<file path="config.mk">
export PLATFORM = ihp-sg13g2
export DESIGN_NAME = control_multiciclo
export DESIGN_NICKNAME = d
export VERILOG_FILES = /design/src/rtl/control_multiciclo.sv
export SDC_FILE = /design/constraint.sdc
export NUM_CORES = 1
export LEC_CHECK = 0
export ABC_CLOCK_PERIOD_IN_PS = 1650
export BUFFER_PORTS_ARGS = -buffer_cell sg13g2_buf_1
export CAP_MARGIN = 20
export CORE_MARGIN = 22
export CORE_UTILIZATION = 50
export DETAILED_ROUTE_END_ITERATION = 10
export PLACE_DENSITY = 0.83
export SLEW_MARGIN = 10
export SYNTH_ARGS = -nofsm -noshare
export SYNTH_HDL_FRONTEND = slang
export SYNTH_SLANG_ARGS = --single-unit
</file>
<file path="constraint.sdc">
create_clock -name clk_i -period 1.65 [get_ports clk_i]
set_input_delay 0.165 -clock clk_i [delete_from_list [all_inputs] [get_ports clk_i]]
set_output_delay 0.165 -clock clk_i [all_outputs]
set_load 0.005 [all_outputs]
</file>
<file path="src/rtl/control_multiciclo.sv">
// control_multiciclo: control FSM for a multicycle RV32 datapath supporting
// R-type, ALU-immediate, load, store and BEQ/BNE.
//
// Ports:
//   clk_i, rst_ni            clock, async active-low reset
//   opcode_i, funct3_i       fields from the instruction register
//   zero_i                   ALU zero flag (branch compare)
//   mem_ready_i              memory handshake (only meaningful with mem_req_o)
//   mem_req_o/mem_we_o/iord_o, ir_we_o/pc_we_o/pcsrc_o,
//   alusrca_o/alusrcb_o/aluop_o, regwrite_o/memtoreg_o/branch_o/illegal_o
//                            datapath controls
//   state_o                  current state code
//   retired_o                completed-instruction counter (wraps)
module control_multiciclo #(
  parameter int RETIRE_W = 32
) (
  input  logic                clk_i,
  input  logic                rst_ni,
  input  logic [6:0]          opcode_i,
  input  logic [2:0]          funct3_i,
  input  logic                zero_i,
  input  logic                mem_ready_i,
  output logic                mem_req_o,
  output logic                mem_we_o,
  output logic                iord_o,
  output logic                ir_we_o,
  output logic                pc_we_o,
  output logic                pcsrc_o,
  output logic                alusrca_o,
  output logic [1:0]          alusrcb_o,
  output logic [1:0]          aluop_o,
  output logic                regwrite_o,
  output logic                memtoreg_o,
  output logic                branch_o,
  output logic                illegal_o,
  output logic [2:0]          state_o,
  output logic [RETIRE_W-1:0] retired_o
);

  typedef enum logic [2:0] {
    FETCH  = 3'd0,
    DECODE = 3'd1,
    EXEC   = 3'd2,
    MEM    = 3'd3,
    WB     = 3'd4
  } state_t;

  localparam logic [6:0] OP_R      = 7'b0110011;
  localparam logic [6:0] OP_IALU   = 7'b0010011;
  localparam logic [6:0] OP_LOAD   = 7'b0000011;
  localparam logic [6:0] OP_STORE  = 7'b0100011;
  localparam logic [6:0] OP_BRANCH = 7'b1100011;

  state_t state, state_nxt;

  logic       mem_req, mem_we, iord, ir_we, pc_we, pcsrc, alusrca;
  logic [1:0] alusrcb, aluop;
  logic       regwrite, memtoreg, branch, illegal, retire;
  logic       legal;

  assign legal = (opcode_i == OP_R) || (opcode_i == OP_IALU) ||
                 (opcode_i == OP_LOAD) || (opcode_i == OP_STORE) ||
                 (opcode_i == OP_BRANCH);

  always_ff @(posedge clk_i or negedge rst_ni) begin
    if (!rst_ni) begin
      state     <= FETCH;
      retired_o <= '0;
    end else begin
      state <= state_nxt;
      if (retire) retired_o <= retired_o + 1'b1;
    end
  end

  always_comb begin
    state_nxt = FETCH;
    mem_req   = 1'b0;
    mem_we    = 1'b0;
    iord      = 1'b0;
    ir_we     = 1'b0;
    pc_we     = 1'b0;
    pcsrc     = 1'b0;
    alusrca   = 1'b0;
    alusrcb   = 2'b00;
    aluop     = 2'b00;
    regwrite  = 1'b0;
    memtoreg  = 1'b0;
    branch    = 1'b0;
    illegal   = 1'b0;
    retire    = 1'b0;
    case (state)
      FETCH: begin
        mem_req   = 1'b1;
        state_nxt = FETCH;
        if (mem_ready_i) begin
          // IR <- mem[PC], PC <- PC + 4 in the same cycle
          ir_we     = 1'b1;
          pc_we     = 1'b1;
          alusrcb   = 2'b01;
          state_nxt = DECODE;
        end
      end
      DECODE: begin
        // PC + imm precomputed into ALUOut for a possible branch
        alusrcb = 2'b10;
        if (legal) state_nxt = EXEC;
        else       illegal   = 1'b1;
      end
      EXEC: begin
        alusrca = 1'b1;
        case (opcode_i)
          OP_R: begin
            aluop     = 2'b10;
            state_nxt = WB;
          end
          OP_IALU: begin
            alusrcb   = 2'b10;
            aluop     = 2'b10;
            state_nxt = WB;
          end
          OP_LOAD, OP_STORE: begin
            alusrcb   = 2'b10;
            state_nxt = MEM;
          end
          OP_BRANCH: begin
            aluop  = 2'b01;
            branch = 1'b1;
            pcsrc  = 1'b1;
            // funct3[0] selects BNE: taken when the compare is not equal
            pc_we  = zero_i ^ funct3_i[0];
            retire = 1'b1;
          end
          default: ;
        endcase
      end
      MEM: begin
        mem_req   = 1'b1;
        iord      = 1'b1;
        mem_we    = (opcode_i == OP_STORE);
        state_nxt = MEM;
        if (mem_ready_i) begin
          if (opcode_i == OP_LOAD) begin
            state_nxt = WB;
          end else begin
            state_nxt = FETCH;
            retire    = (opcode_i == OP_STORE);
          end
        end
      end
      WB: begin
        regwrite = 1'b1;
        memtoreg = (opcode_i == OP_LOAD);
        retire   = 1'b1;
      end
      default: ;  // unused codes fall back to FETCH with everything idle
    endcase
  end

  // Combinational outputs are masked by reset so a pending memory access is
  // dropped immediately, without waiting for a clock edge.
  assign mem_req_o  = rst_ni & mem_req;
  assign mem_we_o   = rst_ni & mem_we;
  assign iord_o     = rst_ni & iord;
  assign ir_we_o    = rst_ni & ir_we;
  assign pc_we_o    = rst_ni & pc_we;
  assign pcsrc_o    = rst_ni & pcsrc;
  assign alusrca_o  = rst_ni & alusrca;
  assign alusrcb_o  = {2{rst_ni}} & alusrcb;
  assign aluop_o    = {2{rst_ni}} & aluop;
  assign regwrite_o = rst_ni & regwrite;
  assign memtoreg_o = rst_ni & memtoreg;
  assign branch_o   = rst_ni & branch;
  assign illegal_o  = rst_ni & illegal;
  assign state_o    = state;

endmodule

</file>
# After elaboration in Yosys (flattened, before gate mapping)
# Cells that the tools add are included.
# W data, S select, Z words.
[word_totals]
regBits = 35
latch_bits = 0
ramBits = 0
romBits = 0
input_bits = 14
output_inout_bits = 50
word_cells = 62
mem_count = 0
[op_classes]
n_addsub = 1
multipliers = 0
n_div = 0
order_cmp = 0
eq_ne = 9
shift = 0
muxes = 28
n_bitwise = 13
reduce_logical = 9
[op_table]
columns = ["operator", "count"]
rows = [
  ["$add A32 B1 Y32 const B", 1],
  ["$mux W1", 17],
  ["$eq A7 B6 Y1 const B", 2],
  ["$pmux W3 S4", 1],
  ["$and A1 B1 Y1", 10],
  ["$eq A7 B2 Y1 const B", 1],
  ["$eq A7 B5 Y1 const B", 1],
  ["$eq A7 B7 Y1 const B", 1],
  ["$eq A3 B2 Y1 const B", 2],
  ["$mux W2", 3],
  ["$mux W3", 2],
  ["$pmux W2 S3", 1],
  ["$pmux W3 S2", 1],
  ["$reduce_or A2 Y1", 3],
  ["$and A2 B2 Y2", 2],
  ["$logic_or A1 B1 Y1", 4],
  ["$pmux W2 S2", 1],
  ["$eq A3 B1 Y1 const B", 1],
  ["$eq A3 B3 Y1 const B", 1],
  ["$logic_not A3 Y1", 1],
  ["$pmux W1 S3", 1],
  ["$reduce_or A3 Y1", 1],
  ["$pmux W1 S2", 1],
  ["$xor A1 B1 Y1", 1],
]

# Longest topological paths before layout
# Gate-level depths: netlist of run 1.
[depth]
ltp_word = 8
ltp_mapped = 7
mapped_depth_nobuf = 5

# Worst setup path before layout of run 1
# No wires, ideal clock.
[synth_path]
path_kind = "reg-to-reg"
start = "register retired_o[1]"
end = "register retired_o[27]"
setup_ps = 123
arrival_time_ps = 1212
t_required_ps = 1527
path_slack_ps = 315
path_stages_with_launch = 7
n_path_buf = 1
period_less_slack_ps = 1335
cell_sequence = "dfrbpq_1 -> nand4_1 -> nor2_2 -> nand3_1 -> buf_4 -> nor4_2 -> xor2_1"
[synth_via]
elab_chain_len = 1
[synth_rtl]
columns = ["item", "line_no", "rtl"]
rows = [
  ["start: declaration", "37", "output logic [RETIRE_W-1:0] retired_o"],
  ["start signal: assignment", "71", "if (retire) retired_o <= retired_o + 1'b1;"],
  ["$add A32 B1 Y32", "71", ""],
]
# Every way passes these cells.
# A chain may end at the register's enable or synchronous reset.

# Worst setup path in the final report of run 1
[layout_path]
start = "register state[1], in the netlist state_o[1]"
end = "register retired_o[6]"
[layout_via]
elab_chain_len = 2
elab_cells_between_ends = 4
classes_between = "eq/ne (3); mux (1)"
[layout_rtl]
columns = ["item", "line_no", "rtl"]
rows = [
  ["start: declaration", "54", "state_t state, state_nxt;"],
  ["start signal: assignment", "70", "state <= state_nxt;"],
  ["$eq A3 B3 Y1 / $eq A3 B2 Y1 (equally long branches)", "91", "case (state)"],
  ["$pmux W1 S3 *", "91", ""],
]
# Mark *: on every way between the ends. The rest lies on a longest branch, timed or not.

==> impl_metrics.tcl, run 1 <==
set metrics [dict create \
    run_status "complete, no violations" \
    syn_to_final_growth_pct 19.6 \
    fin_nets 311 \
    place_ws_ns 0.153 \
    initial_core_util 0.513 \
    core_area_mm2 0.00703 \
    routed_via_density 5.80 \
    vias 1741 \
    worstHoldPathCells 3 \
    ioPinCount 64 \
    synth_area_per_cell_um2 17.2 \
    die_w_um 129 \
    core.rowCount 22 \
    cts_resized 0 \
    postCtsSetupBuffers 0 \
    min_period_ns 1.45 \
    antenna_found_initial 0 \
    worst-setup-path-type "reg -> reg" \
    overflow 0 \
    cts.htree.levels 3 \
    maxCapViolCount 0 \
    worstHoldStart "mem_ready_i" \
    syn_area_mm2 0.00360 \
    insertion_delay_ns 0.22 \
    regToRegSetupSlack_ns 0.20 \
    cts.clk_slew.worst_paths_ns 0.04 \
    finalCritPeriodShare 0.877 \
    switching_power_uw 364 \
    cts_buffer_depth 2 \
    postSynthRegisterBits 35 \
    reg2reg_to "retired_o[6]" \
    relSlewSlack 0.895 \
    first_pass_iters 4 \
    swShare 0.191 \
    tightest_slew_ns 0.264 \
    setup_ws_ns 0.202 \
    netlist_instances 210 \
    cts_tree "built" \
    comb_power_share 0.112 \
    path_buf_inv 4 \
    powerDensity_mw_per_mm2 442 \
    crit_family "buffers and inverters" \
    tap_cells 0 \
    drtIter0Drc 86 \
    r2r-start "state_o[1]" \
    die_h_um 129 \
    finalHoldViolations 0 \
    gp_congestion 0.500 \
    drc_errors 0 \
    die-area_mm2 0.0166 \
    numCtsBuffers 9 \
    routedWlPerCell_um 24.2 \
    ff2ff_path_depth 8 \
    p_seq_frac 0.677 \
    end_kind "register" \
    synthDistinctLibCells 28 \
    cp.arrival_ns 1.54 \
    min_path_type "in -> reg" \
    grt_usage 0.0626 \
    synthesis.nets 224 \
    place_hpwl_mm 5.99 \
    worstPathRequired_ns 1.74 \
    p_clk_frac 0.211 \
    p_leak_uw 0.188 \
    holdBufCountCts 0 \
    drv_fanout 0 \
    final_cell_mix "buf_1 (83), dfrbpq_1 (35), xor2_1 (27)" \
    ant_nets 0 \
    yosysSeqAreaShare 0.476 \
    cp-start-kind "register" \
    diodes 0 \
    clock-root-buffer "buf_4" \
    ys_warn_count 1 \
    p_int_uw 1540 \
    rsz0062_at_grt "false" \
    routed_wl_mm 7.25 \
    critPathMaxStageDelay_ns 0.22 \
    final_area_mm2 0.00431 \
    timing.hold.ws_ns 0.202 \
    final_common_cell "buf_1" \
    max_clock_freq_mhz 691 \
    worstPathCellList "buf_1 -> inv_1 -> nor4_1 -> a221oi_1 -> buf_2 -> buf_1 -> nor4_1 -> xor2_1" \
    grt_pass1_wl_mm 11.3 \
    placed_area_mm2 0.00415 \
    finalSetupViolations 0 \
    grt_pass1_vias 1756 \
    fin_setup_tns_ns 0 \
    crit_slowest_cell "nor4_1" \
    final.setup_skew_ns 0.00518 \
    port_buffers 61 \
    finalMaxSlewViolations 0 \
    critPathMaxFanout 8 \
    drive_above_1_share 0.0833 \
    grt_start_max_net_pins 9 \
    ir_drop_mv 2.77 \
    synth_ff_type "dfrbpq_1" \
    clock_sinks 35 \
    hold_end "state_o[0]" \
]
cell usage after synthesis, types with 6 or more instances:
cell	number	area, µm²
dfrbpq_1	35	1710
xor2_1	27	392
nor3_1	20	181
nor4_1	15	163
nand2_1	14	102
nand3_1	14	127
inv_1	13	70.8
nor2_1	9	65.3
nor4_2	9	196
buf_1	8	58.1
nand4_1	6	65.3
xnor2_1	6	87.1
sequential cells by signal, summed over array words and instances, names as in the netlist:
| signal | count |
|---|---|
| retired_o | 32 |
| state_o | 3 |
worst min-delay path, stage by stage:
cell     delay [ns]
buf_1          0.09
o21ai_1        0.10
nor3_1         0.04
stage by stage:
| step | util | cells | total power (µW) |
|---|---|---|---|
| 6_report | 0.613 | 300 | 1900 |
| 5_1_grt | 0.613 | 300 | 1970 |
| 4_1_cts | 0.613 | 300 | 1920 |
| 3_5_place_dp | 0.591 | 286 | 1520 |
| 3_3_place_gp | 0.591 | 286 | 1500 |
| 2_1_floorplan | - | 210 | 1410 |
routing by layer:
| layer | GRT usage | wire, µm |
|---|---|---|
| Metal2 | 0.179 | 4390 |
| Metal3 | 0.0840 | 2750 |
| Metal4 | 0 | 107 |
| Metal5 | 0 | 0 |
kinds of logic after synthesis:
family / synth area share
compound gates: 0.0227
xor+xnor: 0.133
buf+inv: 0.0504
flops: 0.476
simple gates: 0.318
power by group through the flow:
stage | clock network (µW) | logic [µW] | registers [µW]
finish | 402 | 213 | 1290
global route | 441 | 241 | 1290
CTS | 411 | 220 | 1290
detailed placement | 0 | 219 | 1300
global placement | 0 | 209 | 1300
floorplan | 0 | 109 | 1300
how the worst max path moves through the flow:
stage                              from       endpoint  depth (start not counted)
after global routing         state_o[1]   retired_o[6]                          8
after global placement      opcode_i[4]   retired_o[9]                          8
final                        state_o[1]   retired_o[6]                          8
after floorplan            retired_o[1]  retired_o[27]                          6
after CTS                 retired_o[11]  retired_o[31]                          6
after detailed placement    opcode_i[4]  retired_o[16]                          8
cell type report:
cell class              instances  area [µm²]
fillers                       373        2720
flip-flops and latches         35        1710
multi-input cells             150        1710
repair buffers                 88         659
clock buffers                   9         131
inverters                      13        70.8
clock inverters                 5        27.2
No activity file was read; power rests on OpenSTA's default activity.
==> inputs of run 2 (changes only) <==
==> constraint.sdc (replaced) <==
create_clock -name clk_i -period 1.65 [get_ports clk_i]
set_input_delay 0.165 -clock clk_i [delete_from_list [all_inputs] [get_ports clk_i]]
set_output_delay 0.165 -clock clk_i [all_outputs]
set_load 0.1 [all_outputs]
==> run 2 against run 1 <==
Clock skew fell by 0.0016 ns; sequential power barely moved; sequential cell count did not move; clock power rose by 5.2%; via count rose by 1.2%; maximum frequency fell by 5.5%.
==> impl_metrics.tcl, run 2 (same netlist as run 1, synthesis figures left out) <==
set metrics [dict create \
    final.setup_skew_ns 0.00356 \
    finalSetupViolations 0 \
    place_hpwl_mm 5.86 \
    insertion_delay_ns 0.23 \
    die_w_um 129 \
    die_h_um 129 \
    tap_cells 0 \
    routed_wl_mm 7.20 \
    critPathMaxFanout 7 \
    die-area_mm2 0.0166 \
    powerDensity_mw_per_mm2 499 \
    tightest_slew_ns 0.446 \
    finalMaxSlewViolations 0 \
    overflow 0 \
    core_area_mm2 0.00703 \
    regToRegSetupSlack_ns 0.20 \
    numCtsBuffers 9 \
    largest_reg_flops 32 \
    postCtsSetupBuffers 0 \
    run_status "complete, no violations" \
    syn_to_final_growth_pct 23.6 \
    rsz0062_at_grt "false" \
    drive_above_1_share 0.175 \
    cts.htree.levels 3 \
    cp-start-kind "register" \
    end_kind "output port" \
    hold_end "state_o[0]" \
    min_path_type "in -> reg" \
    grt_pass1_wl_mm 11.1 \
    final_common_cell "buf_1" \
    finalHoldViolations 0 \
    grt_start_max_net_pins 9 \
    final_cell_mix "buf_1 (71), dfrbpq_1 (28), xor2_1 (27)" \
    initial_core_util 0.513 \
    clock_sinks 35 \
    grt_pass1_vias 1725 \
    final_area_mm2 0.00445 \
    placed_area_mm2 0.00427 \
    max_clock_freq_mhz 653 \
    r2r-start "state_o[1]" \
    core.rowCount 22 \
    min_period_ns 1.53 \
    drtIter0Drc 80 \
    diodes 0 \
    port_buffers 61 \
    worstHoldPathCells 3 \
    ant_nets 0 \
    fin_nets 312 \
    antenna_found_initial 0 \
    clock-root-buffer "buf_4" \
    worstPathRequired_ns 1.48 \
    relSlewSlack 0.822 \
    reg2reg_to "retired_o[19]" \
    cts.clk_slew.worst_paths_ns 0.04 \
    first_pass_iters 4 \
    ioPinCount 64 \
    worst-setup-path-type "reg -> out" \
    cts_tree "built" \
    gp_congestion 0.499 \
    p_leak_uw 0.179 \
    cts_buffer_depth 2 \
    ir_drop_mv 3.12 \
    grt_usage 0.0626 \
    postLayoutCoreUtil 0.634 \
    regMostFlops "retired_o" \
    finalCritPeriodShare 0.928 \
    routedWlPerCell_um 23.8 \
    worstHoldStart "mem_ready_i" \
    routed_via_density 5.82 \
    maxCapViolCount 0 \
    drv_fanout 0 \
    vias 1762 \
    drc_errors 0 \
    ff2ff_path_depth 7 \
    cp.arrival_ns 1.37 \
]
-- run 2: layer usage --
| metal | routed length, µm | track usage | vias up | part of all wire |
|---|---|---|---|---|
| Metal5 | 0 | 0 | - | 0 |
| Metal3 | 2710 | 0.0840 | 21 | 0.38 |
| Metal1 | - | - | 944 | - |
| Metal4 | 113 | 0 | 0 | 0.016 |
| Metal2 | 4380 | 0.179 | 797 | 0.61 |
-- run 2: final cells by class --
| cell class | instances | area [µm²] |
|---|---|---|
| inverter | 13 | 70.8 |
| sequential | 35 | 1730 |
| fill | 372 | 2570 |
| timing repair buffer | 89 | 731 |
| multi-input combinational | 150 | 1750 |
| clock buffer | 11 | 145 |
| clock inverter | 5 | 27.2 |
-- run 2: stage by stage --
| stage | hold slack (ns) | setup TNS [ns] | std cells | total power, µW | setup WS, ns |
|---|---|---|---|---|---|
| final | 0.198 | 0 | 303 | 2220 | 0.118 |
| after floorplan | 0.262 | -0.0983 | 210 | 1710 | -0.0800 |
| after CTS | 0.182 | 0 | 303 | 2240 | 0.0716 |
| after global routing | 0.193 | 0 | 303 | 2300 | 0.0354 |
| after global placement | 0.268 | 0 | 287 | 1810 | 0.169 |
| after detailed placement | 0.269 | 0 | 287 | 1820 | 0.130 |
-- run 2: worst max-delay path by stage --
stage	slack, ns	cells past startpoint	from	endpoint
final	0.12	7	state_o[1]	pc_we_o
after global routing	0.04	7	state_o[1]	pc_we_o
after CTS	0.07	7	state_o[1]	pc_we_o
after detailed placement	0.13	8	opcode_i[4]	retired_o[22]
after global placement	0.17	8	opcode_i[4]	retired_o[20]
after floorplan	-0.08	4	state_o[1]	alusrcb_o[0]
-- run 2: timing repair --
action | CTS | global route
hold buffers | 0 | 0
setup endpoints to repair | 0 | 1
gates resized for setup | 0 | 1
-- run 2: report_power, final --
group	switching, µW	internal [µW]
clock	201	222
combinational	408	95.1
sequential	46.4	1250
-- run 2: critical path, cell delays in order, from the launching register on --
cell and delay, ns:
dfrbpq_2 0.23, nand3b_1 0.19, nor4_2 0.17, buf_1 0.12
nand3_1 0.08, nand2_1 0.05, and2_1 0.09, buf_2 0.21
